--- src/rtl/vga_mem_arbiter_if.sv ---
// Bus bundle for vga_mem_arbiter: the display read port, the capture write port
// and the sample RAM port. The arbiter uses the slave modport; the requesters and the RAM model use master.
interface vga_mem_arbiter_if #(
    parameter int ADDR_W = 10,
    parameter int DATA_W = 4
);
    logic              h_display;
    logic              rd_req;
    logic [ADDR_W-1:0] rd_addr;
    logic [DATA_W-1:0] rd_data;
    logic              rd_valid;
    logic              rd_deny;
    logic              wr_req;
    logic [ADDR_W-1:0] wr_addr;
    logic [DATA_W-1:0] wr_data;
    logic              wr_ready;
    logic              mem_en;
    logic              mem_we;
    logic [ADDR_W-1:0] mem_addr;
    logic [DATA_W-1:0] mem_wdata;
    logic [DATA_W-1:0] mem_rdata;

    modport slave (
        input  h_display, rd_req, rd_addr, wr_req, wr_addr, wr_data, mem_rdata,
        output rd_data, rd_valid, rd_deny, wr_ready, mem_en, mem_we, mem_addr, mem_wdata
    );

    modport master (
        output h_display, rd_req, rd_addr, wr_req, wr_addr, wr_data, mem_rdata,
        input  rd_data, rd_valid, rd_deny, wr_ready, mem_en, mem_we, mem_addr, mem_wdata
    );
endinterface

--- src/rtl/vga_mem_arbiter.sv ---
// Single-port sample RAM arbiter: display reads win during the visible line, buffered captures drain in blanking.
// Defining ARB_STATS_EN adds saturating rd_deny_cnt / wr_stall_cnt outputs.
//
// state | meaning
// BLANK | horizontal blanking seen last cycle: FIFO drains first, reads take leftovers
// DISP  | visible line seen last cycle: reads first, FIFO writes take leftovers
module vga_mem_arbiter #(
    parameter int ADDR_W     = 10,
    parameter int DATA_W     = 4,
    parameter int FIFO_DEPTH = 4
) (
    input  logic                clk,
    input  logic                rst_n,
    vga_mem_arbiter_if.slave    bus
`ifdef ARB_STATS_EN
    ,
    output logic [15:0]         rd_deny_cnt,
    output logic [15:0]         wr_stall_cnt
`endif
);
    localparam int PTR_W = $clog2(FIFO_DEPTH);
    localparam int CNT_W = PTR_W + 1;

    typedef enum logic {BLANK = 1'b0, DISP = 1'b1} phase_t;

    phase_t state, state_next;

    logic [ADDR_W-1:0] fifo_addr [FIFO_DEPTH];
    logic [DATA_W-1:0] fifo_data [FIFO_DEPTH];
    logic [PTR_W-1:0]  wptr, rptr;
    logic [CNT_W-1:0]  count, count_next;
    logic              wr_ready_q;
    logic              fifo_ne, push, pop;
    logic              gnt_rd, gnt_wr;
    logic              rd_pend, rd_valid_q;
    logic [DATA_W-1:0] rd_data_q;

    always_ff @(posedge clk) begin
        if (!rst_n) state <= BLANK;
        else        state <= state_next;
    end

    always_comb begin
        state_next = state;
        case (state)
            BLANK:   if (bus.h_display)  state_next = DISP;
            DISP:    if (!bus.h_display) state_next = BLANK;
            default: state_next = BLANK;
        endcase
    end

    // Grants are forced low while reset is asserted so the RAM is never touched.
    always_comb begin
        gnt_rd = 1'b0;
        gnt_wr = 1'b0;
        if (rst_n) begin
            case (state)
                DISP: begin
                    gnt_rd = bus.rd_req;
                    gnt_wr = !bus.rd_req && fifo_ne;
                end
                default: begin
                    gnt_wr = fifo_ne;
                    gnt_rd = bus.rd_req && !fifo_ne;
                end
            endcase
        end
        bus.mem_en    = gnt_rd || gnt_wr;
        bus.mem_we    = gnt_wr;
        bus.mem_addr  = gnt_wr ? fifo_addr[rptr] : bus.rd_addr;
        bus.mem_wdata = gnt_wr ? fifo_data[rptr] : '0;
        bus.rd_deny   = rst_n && bus.rd_req && !gnt_rd;
    end

    assign fifo_ne    = (count != '0);
    assign push       = bus.wr_req && wr_ready_q;
    assign pop        = gnt_wr;
    assign count_next = count + CNT_W'(push) - CNT_W'(pop);

    always_ff @(posedge clk) begin
        if (push) begin
            fifo_addr[wptr] <= bus.wr_addr;
            fifo_data[wptr] <= bus.wr_data;
        end
    end

    always_ff @(posedge clk) begin
        if (!rst_n) begin
            wptr       <= '0;
            rptr       <= '0;
            count      <= '0;
            wr_ready_q <= 1'b1;
        end else begin
            if (push) wptr <= wptr + PTR_W'(1);
            if (pop)  rptr <= rptr + PTR_W'(1);
            count      <= count_next;
            wr_ready_q <= (count_next != CNT_W'(FIFO_DEPTH));
        end
    end

    assign bus.wr_ready = wr_ready_q;

    // RAM returns data the cycle after the grant; it is registered once more before the strobe.
    always_ff @(posedge clk) begin
        if (!rst_n) begin
            rd_pend    <= 1'b0;
            rd_valid_q <= 1'b0;
            rd_data_q  <= '0;
        end else begin
            rd_pend    <= gnt_rd;
            rd_valid_q <= rd_pend;
            if (rd_pend) rd_data_q <= bus.mem_rdata;
        end
    end

    assign bus.rd_valid = rd_valid_q;
    assign bus.rd_data  = rd_data_q;

`ifdef ARB_STATS_EN
    always_ff @(posedge clk) begin
        if (!rst_n) begin
            rd_deny_cnt  <= '0;
            wr_stall_cnt <= '0;
        end else begin
            if (bus.rd_deny && rd_deny_cnt != 16'hFFFF)
                rd_deny_cnt <= rd_deny_cnt + 16'd1;
            if (bus.wr_req && !wr_ready_q && wr_stall_cnt != 16'hFFFF)
                wr_stall_cnt <= wr_stall_cnt + 16'd1;
        end
    end
`endif
endmodule

--- src/flat_wrapper.sv ---
// flat-port wrapper written by rule: the top's interface ports become plain ports
module vga_mem_arbiter_flat 
#(
    parameter int ADDR_W     = 10,
    parameter int DATA_W     = 4,
    parameter int FIFO_DEPTH = 4
)
  (clk, rst_n, bus_h_display, bus_rd_req, bus_rd_addr, bus_wr_req, bus_wr_addr, bus_wr_data, bus_mem_rdata, bus_rd_data, bus_rd_valid, bus_rd_deny, bus_wr_ready, bus_mem_en, bus_mem_we, bus_mem_addr, bus_mem_wdata);
  vga_mem_arbiter_if #(.ADDR_W(ADDR_W), .DATA_W(DATA_W)) bus_i ();
  input  logic clk;
  input  logic rst_n;
  input wire logic [$bits(bus_i.h_display)-1:0] bus_h_display;
  input wire logic [$bits(bus_i.rd_req)-1:0] bus_rd_req;
  input wire logic [$bits(bus_i.rd_addr)-1:0] bus_rd_addr;
  input wire logic [$bits(bus_i.wr_req)-1:0] bus_wr_req;
  input wire logic [$bits(bus_i.wr_addr)-1:0] bus_wr_addr;
  input wire logic [$bits(bus_i.wr_data)-1:0] bus_wr_data;
  input wire logic [$bits(bus_i.mem_rdata)-1:0] bus_mem_rdata;
  output wire logic [$bits(bus_i.rd_data)-1:0] bus_rd_data;
  output wire logic [$bits(bus_i.rd_valid)-1:0] bus_rd_valid;
  output wire logic [$bits(bus_i.rd_deny)-1:0] bus_rd_deny;
  output wire logic [$bits(bus_i.wr_ready)-1:0] bus_wr_ready;
  output wire logic [$bits(bus_i.mem_en)-1:0] bus_mem_en;
  output wire logic [$bits(bus_i.mem_we)-1:0] bus_mem_we;
  output wire logic [$bits(bus_i.mem_addr)-1:0] bus_mem_addr;
  output wire logic [$bits(bus_i.mem_wdata)-1:0] bus_mem_wdata;
  assign bus_i.h_display = bus_h_display;
  assign bus_i.rd_req = bus_rd_req;
  assign bus_i.rd_addr = bus_rd_addr;
  assign bus_i.wr_req = bus_wr_req;
  assign bus_i.wr_addr = bus_wr_addr;
  assign bus_i.wr_data = bus_wr_data;
  assign bus_i.mem_rdata = bus_mem_rdata;
  assign bus_rd_data = bus_i.rd_data;
  assign bus_rd_valid = bus_i.rd_valid;
  assign bus_rd_deny = bus_i.rd_deny;
  assign bus_wr_ready = bus_i.wr_ready;
  assign bus_mem_en = bus_i.mem_en;
  assign bus_mem_we = bus_i.mem_we;
  assign bus_mem_addr = bus_i.mem_addr;
  assign bus_mem_wdata = bus_i.mem_wdata;
  vga_mem_arbiter #(.ADDR_W(ADDR_W), .DATA_W(DATA_W), .FIFO_DEPTH(FIFO_DEPTH)) u_core (.clk(clk), .rst_n(rst_n), .bus(bus_i));
endmodule
--- config.mk ---
export PLATFORM = ihp-sg13g2
export DESIGN_NAME = vga_mem_arbiter_flat
export DESIGN_NICKNAME = d
export VERILOG_FILES = /design/src/rtl/vga_mem_arbiter_if.sv /design/src/rtl/vga_mem_arbiter.sv /design/src/flat_wrapper.sv
export SDC_FILE = /design/constraint.sdc
export NUM_CORES = 1
export LEC_CHECK = 0
export ABC_AREA = 1
export BUFFER_PORTS_ARGS = -buffer_cell sg13g2_buf_4
export CORE_ASPECT_RATIO = 0.7
export CORE_MARGIN = 24
export CORE_UTILIZATION = 55
export CTS_CLUSTER_DIAMETER = 120
export DETAILED_ROUTE_END_ITERATION = 8
export GPL_TIMING_DRIVEN = 0
export PLACE_DENSITY_LB_ADDON = 0.08
export SLEW_MARGIN = 15
export SYNTH_ARGS = -nofsm -noshare
export SYNTH_HDL_FRONTEND = slang
export SYNTH_SLANG_ARGS = --single-unit
--- constraint.sdc ---
create_clock -name clk -period 3.45 [get_ports clk]
set_clock_uncertainty 0.15 [all_clocks]
set_input_delay 0.69 -clock clk [delete_from_list [all_inputs] [get_ports clk]]
set_output_delay 0.69 -clock clk [all_outputs]
set_load 0.005 [all_outputs]
==> results of run 1 <==
==> registers in the layout, indices dropped and copies added (netlist names), named ones only <==
signal,count
u_core.fifo_addr,40
u_core.fifo_data,16
u_core.wptr,2
u_core.bus.wr_ready,1
u_core.bus.rd_valid,1
u_core.rptr,2
u_core.bus.rd_data,4
u_core.rd_pend,1
u_core.count,3
u_core.state,1
==> cell type report <==
class | count | area (um^2)
tie cells | 73 | 530
clock inverters | 7 | 38.1
fillers | 524 | 2880
multi-input cells | 252 | 2260
flip-flops and latches | 73 | 3580
clock buffers | 17 | 392
inverters | 48 | 276
plain buffers | 21 | 185
repair buffers | 78 | 965
==> metrics by stage <==
stage                     hold WS [ns]  setup slack [ns]  power (W)  utilization (%)
after floorplan                  0.116              1.40    0.00214                -
after global placement           0.126              1.11    0.00236             68.7
after detailed placement         0.131             0.909    0.00243             70.2
after CTS                        0.141             0.903    0.00302             74.1
after global routing             0.155             0.807    0.00316             74.1
final                            0.139             0.917    0.00301             74.1
==> logic make-up after synthesis <==
logic type             share of synthesized area [%]
AND/OR/NAND/NOR                                 14.9
multiplexers                                    2.88
other                                          0.115
AO/OA/AOI/OAI                                   17.4
XOR/XNOR                                       0.691
buffers and inverters                           7.31
flip-flops                                      56.7
==> report_power, final <==
group	internal (W)	switching, W
sequential	0.00162	0.000110
combinational	0.000317	0.000378
clock	0.000355	0.000228
==> worst max-delay path, cell delays in order <==
cell and delay [ns]:
buf_4 0.07, nand2_2 0.06, nand3_1 0.05, buf_2 0.14
buf_2 0.12, buf_1 0.25, mux2_1 0.23, buf_4 0.08
==> cell usage after synthesis, types with 2 or more instances <==
master,count
buf_1,11
xor2_1,2
nand2_1,56
a21oi_1,39
nor3_1,5
inv_1,44
nor2_1,31
nand2_2,3
dfrbpq_1,73
nand2b_1,9
inv_2,2
mux2_1,10
nor2b_1,2
buf_2,9
inv_4,2
and2_1,2
o21ai_1,80
nand3_1,8
==> path summary, 6_finish.rpt <==
check                                   startpoint  slack [ns]                               end
hold reg to reg   u_core.fifo_addr[0][0]$_DFFE_PP_        0.14  u_core.fifo_addr[0][0]$_DFFE_PP_
setup reg to reg    u_core.bus.wr_ready$_SDFF_PN1_        1.68  u_core.fifo_addr[3][5]$_DFFE_PP_
hold / removal    u_core.fifo_addr[0][0]$_DFFE_PP_        0.14  u_core.fifo_addr[0][0]$_DFFE_PP_
setup / recovery                        bus_rd_req        0.92                   bus_mem_addr[5]
==> routing by layer <==
metal   GRT usage (%)  share of wire (%)  vias to the layer above
Metal1              -                  -                     1622
Metal2           17.9                 49                     1365
Metal3           13.9                 49                       59
Metal4          0.165                2.4                        0
Metal5              0                  0                        -
==> key figures, run 1 <==
STA
  – Max-fanout violation count: 1
  – Crit share post-route: 73.4%
  – RSZ-0062 raised after global routing: no
  – Post-Route Setup TNS: 0 ns
  – Worst Max-Slew Pin Slew: around 0.31 ns
  – Final hold violation count: 0
  – Slew Viols, Final: 0
  – Fmax: 395 MHz
  – Final Critical Period: between 2 and 3 ns
  – Max-slew headroom: 87.6%
  – Final setup vio count: 0

Run
  – Max-cap violations: 0

Floorplanning
  – Row count: 23
  – CORE AREA: 11100 um^2
  – Die area: 24200 um^2
  – Well Taps: 0
  – Initial Util: 56.8%
  – Die X: 176 um
  – Die height: 138 um
  – Ports: 56

Route
  – WL per Instance: roughly 24 um
  – Metal4 wire length: 333 um
  – DRC errors left: 0
  – Routed vias/inst: 5.35
  – Metal2 Wirelength: ~6.6 mm
  – Initial DRC Count: 194
  – Vias: around 3000
  – Wire length on Metal3: 6.64 mm
  – Drt first pass iters: 4
  – WL final: roughly 14 mm
  – ANT nets after route: 0

Pwr
  – P per Cell Area: 366 nW/um^2
  – Pleak: 230 nW
  – Max IR drop VDD: around 0.0042 V

Status
  – Status: finished, violations left
  – Failing checks: max-fanout violations

Clock tree
  – CTS Buf Count: 17
  – Clk buf depth: 2
  – H-tree level count: 4
  – CTS resizes: 0
  – CTS tree: done
  – Post-CTS Setup Inserts: 0
  – Worst skew pair latency: ~0.33 ns
  – Sink Count: between 70 and 80
  – Worst-path clk slew: 0.03 ns
  – Root buffer cell: buf_4
  – Number of buffers added to fix hold violations after cts: 0

Global route
  – GRT overflow: 0
  – Largest net degree at the start of global routing: 17
  – First-pass GRT wire length: 21.2 mm
  – Total track usage: under 10%
  – Number of global-route vias before repair: 3213
  – Initial antenna violation count: 0

Synth
  – Yosys cell types: 25
  – Share of the synthesized area in the top cell type: 56.7%
  – Area contributors post-synth: dfrbpq_1, o21ai_1, nand2_1
  – Syn_area_per_cell: 16.0 um^2
  – Synth Warn #: 1
  – Register bit total from synthesis: 73
  – Cell area after synthesis: 6300 um^2
  – Sequential share of the synthesized area: about 57%
  – Area leader, netlist: dfrbpq_1
  – Ys flop type: dfrbpq_1
  – Post-Syn Instances: 395

Placement
  – Placer's final routability congestion estimate: a little over 0.5
  – Placed Area: 7790 um^2
  – Cells after DPL: 545
  – Number of port buffers: 55
  – Final HPWL DP: 10.8 mm

Layout
  – Share of layout cells above drive strength 1: between 10% and 20%
  – Most frequent cells in the layout: o21ai_1, dfrbpq_1, tiehi, nand2_1, buf_4
  – # nets final: 597
  – Leading cell type in the layout, fill and taps excluded: o21ai_1
  – Fin area: 8220 um^2
  – Non-Filler Instances: 569
  – Layout area overhead: 30.4%
  – Ant. Diodes: 0

Critical path
  – CP Class: input pin to output pin
  – Worst setup SP type: input pin
  – Critical Path Sink Type: output pin
  – Req. time, crit path: around 2.6 ns
  – Crit path DAT: 1.69 ns
  – Reg2reg path depth: 9
  – Crit Path Max Fanout: 8

Worst hold path
  – Hold path cells: 2
  – Tightest Hold Check Type: register to register
(Power assumes the default switching activity.)
==> run 2: changes to the inputs <==
--- a/config.mk
+++ b/config.mk
@@ -5,7 +5,7 @@
 export SDC_FILE = /design/constraint.sdc
 export NUM_CORES = 1
 export LEC_CHECK = 0
-export ABC_AREA = 1
+export ABC_AREA = 0
 export BUFFER_PORTS_ARGS = -buffer_cell sg13g2_buf_4
 export CORE_ASPECT_RATIO = 0.7
 export CORE_MARGIN = 24
==> constraint.sdc (replaced) <==
create_clock -name clk -period 2.7 [get_ports clk]
set_clock_uncertainty 0.15 [all_clocks]
set_input_delay 0.54 -clock clk [delete_from_list [all_inputs] [get_ports clk]]
set_output_delay 0.54 -clock clk [all_outputs]
set_load 0.005 [all_outputs]
==> key figures, run 2 <==
Route
  – Metal4 wire length: 86 um (was 333 um)
  – Wire length on Metal3: 4.96 mm (was 6.64 mm)
  – WL per Instance: 26.0 um (was 23.9 um)
  – WL final: 10.4 mm (was 13.6 mm)
  – ANT nets after route: 0 (unchanged)
  – Vias: 2169 (was 3046)
  – Initial DRC Count: 119 (was 194)
  – Metal2 Wirelength: 5.34 mm (was 6.63 mm)
  – DRC errors left: 0 (unchanged)
  – Drt first pass iters: 5 (was 4)
  – Routed vias/inst: 5.44 (was 5.35)

Synth
  – Count leader, synth: dfrbpq_1 (was o21ai_1)
  – Post-Syn Instances: 238 (was 395)
  – Commonest cells in the netlist: dfrbpq_1, mux2_1, mux4_1, a21oi_1, and2_1 (was o21ai_1, dfrbpq_1, nand2_1, inv_1, a21oi_1)
  – Area contributors post-synth: dfrbpq_1, mux2_1, mux4_1 (was dfrbpq_1, o21ai_1, nand2_1)
  – Sequential share of the synthesized area: 57.2% (was 56.7%)
  – Area leader, netlist: dfrbpq_1 (unchanged)
  – Syn_area_per_cell: 26.3 um^2 (was 16.0 um^2)
  – Synth Warn #: 1 (unchanged)
  – Share of the synthesized area in the top cell type: 57.2% (was 56.7%)
  – Yosys cell types: 33 (was 25)
  – Register bit total from synthesis: 73 (unchanged)
  – Cell area after synthesis: 6250 um^2 (was 6300 um^2)
  – Ys flop type: dfrbpq_1 (unchanged)

Critical path
  – Critical Path Sink Type: output pin (unchanged)
  – Crit Path Max Fanout: 8 (unchanged)
  – R2r endpoint: u_core.fifo_data[2][3]$_DFFE_PP_ (was u_core.fifo_addr[3][5]$_DFFE_PP_)
  – R2r startpoint: u_core.bus.wr_ready$_SDFF_PN1_ (unchanged)
  – Most used cell, CP: buf_4
  – Critical path, cell by cell: buf_4 -> buf_4 -> buf_1 -> mux4_1 -> mux2_1 -> buf_4 (was buf_4 -> nand2_2 -> nand3_1 -> buf_2 -> buf_2 -> buf_1 -> mux2_1 -> buf_4)
  – Crit path DAT: 1.65 ns (was 1.69 ns)
  – Worst setup SP type: register (was input pin)
  – CP Class: register to output pin (was input pin to output pin)
  – CP max stage delay: 0.35 ns (was 0.25 ns)
  – Reg-to-reg setup timing slack: 1.09 ns (was 1.68 ns)
  – Req. time, crit path: 2.01 ns (was 2.61 ns)
  – Reg2reg path depth: 5 (was 9)
  – CP max stage cell: buf_1 (unchanged)

Status
  – Status: finished, violations left (unchanged)
  – Failing checks: max-fanout violations (unchanged)

Clock tree
  – Root buffer cell: buf_4 (unchanged)
  – CTS resizes: 0 (unchanged)
  – CTS Buf Count: 17 (unchanged)
  – Sink Count: 73 (unchanged)
  – H-tree level count: 4 (unchanged)
  – Number of buffers added to fix hold violations after cts: 0 (unchanged)
  – CTS tree: done (unchanged)
  – Post-CTS Setup Inserts: 0 (unchanged)
  – Clk buf depth: 2 (unchanged)
  – Worst-path clk slew: 0.03 ns (about the same)
  – Worst skew pair latency: 0.33 ns (about the same)

Floorplanning
  – Die X: 175 um (was 176 um)
  – Initial Util: 59.1% (was 56.8%)
  – Die area: 24100 um^2 (was 24200 um^2)
  – Ports: 56 (unchanged)
  – Well Taps: 0 (unchanged)
  – Row count: 22 (was 23)
  – CORE AREA: 10600 um^2 (was 11100 um^2)
  – Die height: 137 um (was 138 um)

Placement
  – Final HPWL DP: 8.08 mm (was 10.8 mm)
  – Dpl ws: 0.480 ns (was 0.909 ns)
  – Placed Area: 7650 um^2 (was 7790 um^2)
  – Number of port buffers: 55 (unchanged)
  – Placer's final routability congestion estimate: 0.506 (was 0.509)

STA
  – Post-Route Setup TNS: 0 ns (unchanged)
  – RSZ-0062 raised after global routing: no (unchanged)
  – Worst Max-Slew Pin Slew: 0.421 ns (was 0.310 ns)
  – Final worst setup slack: 0.364 ns (was 0.917 ns)
  – Final Critical Period: 2.34 ns
  – Final setup vio count: 0 (unchanged)
  – Worst hold slack: 0.156 ns (was 0.139 ns)
  – Slew Viols, Final: 0 (unchanged)
  – Max-fanout violation count: 1 (unchanged)
  – Final hold violation count: 0 (unchanged)
  – Max-slew headroom: 83.2% (was 87.6%)
  – Fmax: about 430 MHz
  – Crit share post-route: a little under 90%

Global route
  – GRT overflow: 0 (unchanged)
  – First-pass GRT wire length: 16.2 mm (was 21.2 mm)
  – Total track usage: 6.04% (was 7.90%)
  – Initial antenna violation count: 0 (unchanged)
  – Largest net degree at the start of global routing: 17 (unchanged)
  – Number of global-route vias before repair: 2396 (was 3213)

Worst hold path
  – Tightest Hold Check Type: register to register (unchanged)
  – Hold path cells: 1 (was 2)
  – Min-delay src: u_core.rptr[1]$_SDFFE_PN0P_ (was u_core.fifo_addr[0][0]$_DFFE_PP_)

Layout
  – Largest register FFs: 40 (unchanged)
  – Final Util: 76.4% (was 74.1%)
  – Largest Register: u_core.fifo_addr (unchanged)
  – Ant. Diodes: 0 (unchanged)
  – Fin area: 8080 um^2 (was 8220 um^2)
  – Layout area overhead: 29.2% (was 30.4%)
  – # nets final: 427 (was 597)
  – Fill cells: 400 (was 524)
  – Share of layout cells above drive strength 1: 22.3% (was 16.0%)
  – Most frequent cells in the layout: dfrbpq_1, tiehi, mux2_1, buf_4, buf_8 (was o21ai_1, dfrbpq_1, tiehi, nand2_1, buf_4)

Pwr
  – P per Cell Area: 407 nW/um^2 (was 366 nW/um^2)
  – Pleak: 223 nW (was 230 nW)
  – Max IR drop VDD: 0.00378 V (was 0.00421 V)

Run
  – Max-cap violations: 0 (unchanged)
run 2: cell count changes after synthesis, moves of 26 or more:
| cell | before | now |
|---|---|---|
| o21ai_1 | 80 | 4 |
| mux2_1 | 10 | 66 |
| nand2_1 | 56 | 6 |
| inv_1 | 44 | 6 |
| a21oi_1 | 39 | 8 |
| nor2_1 | 31 | 5 |
run 2: worst max-delay path by stage:
stage                                    start              end  slack [ns]  depth (start not counted)
finish                                register  bus_mem_addr[7]        0.36                          6
global route        u_core.count[0]$_SDFF_PN0_  bus_mem_addr[7]        0.22                          8
CTS                 u_core.count[0]$_SDFF_PN0_  bus_mem_addr[7]        0.34                          8
detailed placement                  bus_rd_req  bus_mem_addr[7]        0.48                          8
global placement                    bus_rd_req  bus_mem_addr[7]        0.76                          7
floorplan                           bus_rd_req  bus_mem_addr[4]        0.98                          5
run 2: cell families after synthesis:
group | synth area share, %
mux | 27.7
flops | 57.2
simple gates | 6.53
buf+inv | 4.55
compound gates | 2.55
xor+xnor | 1.39
other cells | 0.116
run 2: layer usage:
metal   vias up  part of all wire (%)  global-route usage, %
Metal5        -                     0                      0
Metal4        0                  0.83                      0
Metal3       27                    48                   10.7
Metal2      959                    51                   13.8
Metal1     1183                     -                      -
run 2: metrics by stage:
| stage | cells | power [W] |
|---|---|---|
| final | 399 | 0.00329 |
| after floorplan | 310 | 0.00237 |
| after detailed placement | 375 | 0.00257 |
| after global routing | 399 | 0.00342 |
| after global placement | 365 | 0.00254 |
| after CTS | 399 | 0.00331 |
run 2: cell type report:
type | instances | area (um^2) | share of cell area [%]
Sequential cell | 73 | 3580 | 44.3
Multi-Input combinational cell | 144 | 2390 | 29.5
Timing Repair Buffer | 65 | 871 | 10.8
Tie cell | 73 | 530 | 6.56
Clock buffer | 17 | 392 | 4.85
Buffer | 14 | 252 | 3.12
Clock inverter | 7 | 38.1 | 0.472
Inverter | 6 | 32.7 | 0.404
run 2: worst max-delay path, delay by kind of cell (launching register included):
family	cells	cell delay, ns
buffers and inverters	4	0.67
flip-flops	1	0.17
multiplexers	2	0.47
run 2: where the power goes:
group / switching, W / internal [W]
Sequential: 0.000108 / 0.00187
Clock: 0.000283 / 0.000453
Combinational: 0.000183 / 0.000389
Total: 0.000574 / 0.00271
==> run 3: changes to the inputs <==
--- a/config.mk
+++ b/config.mk
@@ -9,7 +9,7 @@
 export BUFFER_PORTS_ARGS = -buffer_cell sg13g2_buf_4
 export CORE_ASPECT_RATIO = 0.7
 export CORE_MARGIN = 24
-export CORE_UTILIZATION = 55
+export CORE_UTILIZATION = 56
 export CTS_CLUSTER_DIAMETER = 120
 export DETAILED_ROUTE_END_ITERATION = 8
 export GPL_TIMING_DRIVEN = 0
==> key figures, run 3 (synthesis gave the netlist of run 2 again) <==
Clock tree
  – Root buffer cell: buf_4 (unchanged)
  – CTS tree: done (unchanged)
  – CTS resizes: 0 (unchanged)
  – Worst-path clk slew: 0.03 ns (about the same)
  – Worst skew pair latency: 0.33 ns (about the same)
  – Sink Count: 73 (unchanged)
  – Clk buf depth: 2 (unchanged)
  – CTS Buf Count: 17 (unchanged)
  – H-tree level count: 4 (unchanged)
  – Number of buffers added to fix hold violations after cts: 0 (unchanged)
  – Post-CTS Setup Inserts: 0 (unchanged)

Status
  – Status: finished, violations left (unchanged)
  – Failing checks: max-fanout violations (unchanged)

Worst hold path
  – Tightest Hold Check Type: register to register (unchanged)
  – Hold path cells: 1 (unchanged)

Critical path
  – CP max stage cell: buf_1 (unchanged)
  – Crit Path Max Fanout: 8 (unchanged)
  – Critical path, cell by cell: buf_4 -> buf_4 -> buf_1 -> mux4_1 -> mux2_1 -> buf_4 (unchanged)
  – Crit path DAT: 1.66 ns (was 1.65 ns)
  – Crit path depth: 6 (unchanged)
  – Most used cell, CP: buf_4 (unchanged)
  – Reg2reg path depth: 5 (unchanged)
  – Critical Path Sink Type: output pin (unchanged)
  – Worst setup SP type: register (unchanged)
  – Req. time, crit path: 2.01 ns (about the same)
  – CP max stage delay: 0.36 ns (was 0.35 ns)
  – CP delay by family, top: buffers and inverters (unchanged)
  – CP Class: register to output pin (unchanged)
  – CP Buf/Inv Count: 4 (unchanged)

STA
  – Crit share post-route: 87.2% (was 86.5%)
  – Worst Max-Slew Pin Slew: 0.438 ns (was 0.421 ns)
  – Final hold violation count: 0 (unchanged)
  – Slew Viols, Final: 0 (unchanged)
  – Final Critical Period: 2.35 ns (was 2.34 ns)
  – Max-fanout violation count: 1 (unchanged)
  – Post-Route Setup TNS: 0 ns (unchanged)
  – Final setup vio count: 0 (unchanged)
  – RSZ-0062 raised after global routing: no (unchanged)
  – Max-slew headroom: 82.6% (was 83.2%)
  – Fmax: 425 MHz (was 428 MHz)
  – Worst hold slack: 0.148 ns (was 0.156 ns)

Layout
  – Most frequent cells in the layout: dfrbpq_1, tiehi, mux2_1, buf_4, buf_8 (unchanged)
  – Storage cell area: 3580 um^2 (unchanged)
  – Ant. Diodes: 0 (unchanged)
  – Non-Filler Instances: 399 (unchanged)
  – Layout area overhead: 29.2% (unchanged)
  – Largest Register: u_core.fifo_addr (unchanged)
  – Largest register FFs: 40 (unchanged)
  – Final Util: 76.9% (was 76.4%)
  – Share of layout cells above drive strength 1: 22.3% (unchanged)
  – Multi-input logic area: 2390 um^2 (unchanged)
  – Fill cells: 407 (was 400)
  – # nets final: 427 (unchanged)

Route
  – ANT nets after route: 0 (unchanged)
  – Initial DRC Count: 90 (was 119)
  – Routed vias/inst: 5.20 (was 5.44)
  – WL per Instance: 26.2 um (was 26.0 um)
  – WL final: 10.4 mm (about the same)
  – Drt first pass iters: 4 (was 5)
  – DRC errors left: 0 (unchanged)
  – Vias: 2074 (was 2169)

Floorplanning
  – CORE AREA: 10500 um^2 (was 10600 um^2)
  – Die X: 174 um (was 175 um)
  – Die area: 23800 um^2 (was 24100 um^2)
  – Row count: 22 (unchanged)
  – Die height: 136 um (was 137 um)
  – Well Taps: 0 (unchanged)
  – Initial Util: 59.6% (was 59.1%)
  – Ports: 56 (unchanged)

Pwr
  – P per Cell Area: 407 nW/um^2 (about the same)
  – Combinational Power Share: 17.5% (was 17.4%)
  – Sequential share of power: 60.2% (about the same)
  – NetSw: 0.000574 W (about the same)
  – Internal: 0.00271 W (about the same)
  – Switching share of power: 17.5% (about the same)
  – Overall Power: 0.00329 W (about the same)
  – Pleak: 219 nW (was 223 nW)
  – Clk pwr share: 22.3% (was 22.4%)
  – Max IR drop VDD: 0.00373 V (was 0.00378 V)

Global route
  – GRT overflow: 0 (unchanged)
  – Number of global-route vias before repair: 2411 (was 2396)
  – Initial antenna violation count: 0 (unchanged)
  – First-pass GRT wire length: 16.2 mm (about the same)
  – Largest net degree at the start of global routing: 17 (unchanged)
  – Total track usage: 6.24% (was 6.04%)

Run
  – Max-cap violations: 0 (unchanged)

Placement
  – Number of port buffers: 55 (unchanged)
  – Final HPWL DP: 8.45 mm (was 8.08 mm)
  – Placer's final routability congestion estimate: 0.520 (was 0.506)
  – Cells after DPL: 375 (unchanged)
## run 3: cell counts in the layout (fill, tap and decap cells not counted)
No cell type changed its count.
## run 3: worst register-to-register path, stage by stage (launching register included)
cell	delay, ns
dfrbpq_1	0.26
nand2_2	0.16
nor3_2	0.30
buf_8	0.16
buf_1	0.24
mux2_1	0.23
## run 3: path summary, 6_finish.rpt
kind / slack [ns] / startpoint / to
hold reg to reg: 0.15 / u_core.rptr[1]$_SDFFE_PN0P_ / u_core.rptr[1]$_SDFFE_PN0P_
setup / recovery: 0.35 / register / bus_mem_addr[8]
setup reg to reg: 1.09 / u_core.bus.wr_ready$_SDFF_PN1_ / u_core.fifo_data[2][1]$_DFFE_PP_
hold / removal: 0.15 / u_core.rptr[1]$_SDFFE_PN0P_ / u_core.rptr[1]$_SDFFE_PN0P_
## run 3: metal layers
layer / vias to the layer above / GRT usage (%) / wire length [um]
Metal3: 12 / 11.0 / 5110
Metal2: 878 / 14.4 / 5280
Metal4: 0 / 0 / 60
Metal5: - / 0 / 0
Metal1: 1184 / - / -
## run 3: layout make-up
cell class	instances	area share [%]
Inverter	6	0.404
Buffer	14	3.12
Clock buffer	17	4.85
Timing Repair Buffer	65	10.8
Clock inverter	7	0.472
Multi-Input combinational cell	144	29.5
Sequential cell	73	44.3
Tie cell	73	6.56
## run 3: power by group through the flow
stage	Combinational, W	Clock, W	Sequential [W]
floorplan	0.000420	0	0.00195
global placement	0.000554	0	0.00199
detailed placement	0.000579	0	0.00200
CTS	0.000581	0.000743	0.00198
global route	0.000624	0.000793	0.00201
finish	0.000576	0.000733	0.00198
## run 3: metrics by stage
stage	setup WS, ns	area (um^2)
6_report	0.346	8080
3_5_place_dp	0.469	7650
5_1_grt	0.249	8080
4_1_cts	0.322	8080
2_1_floorplan	0.978	6780
3_3_place_gp	0.748	7580
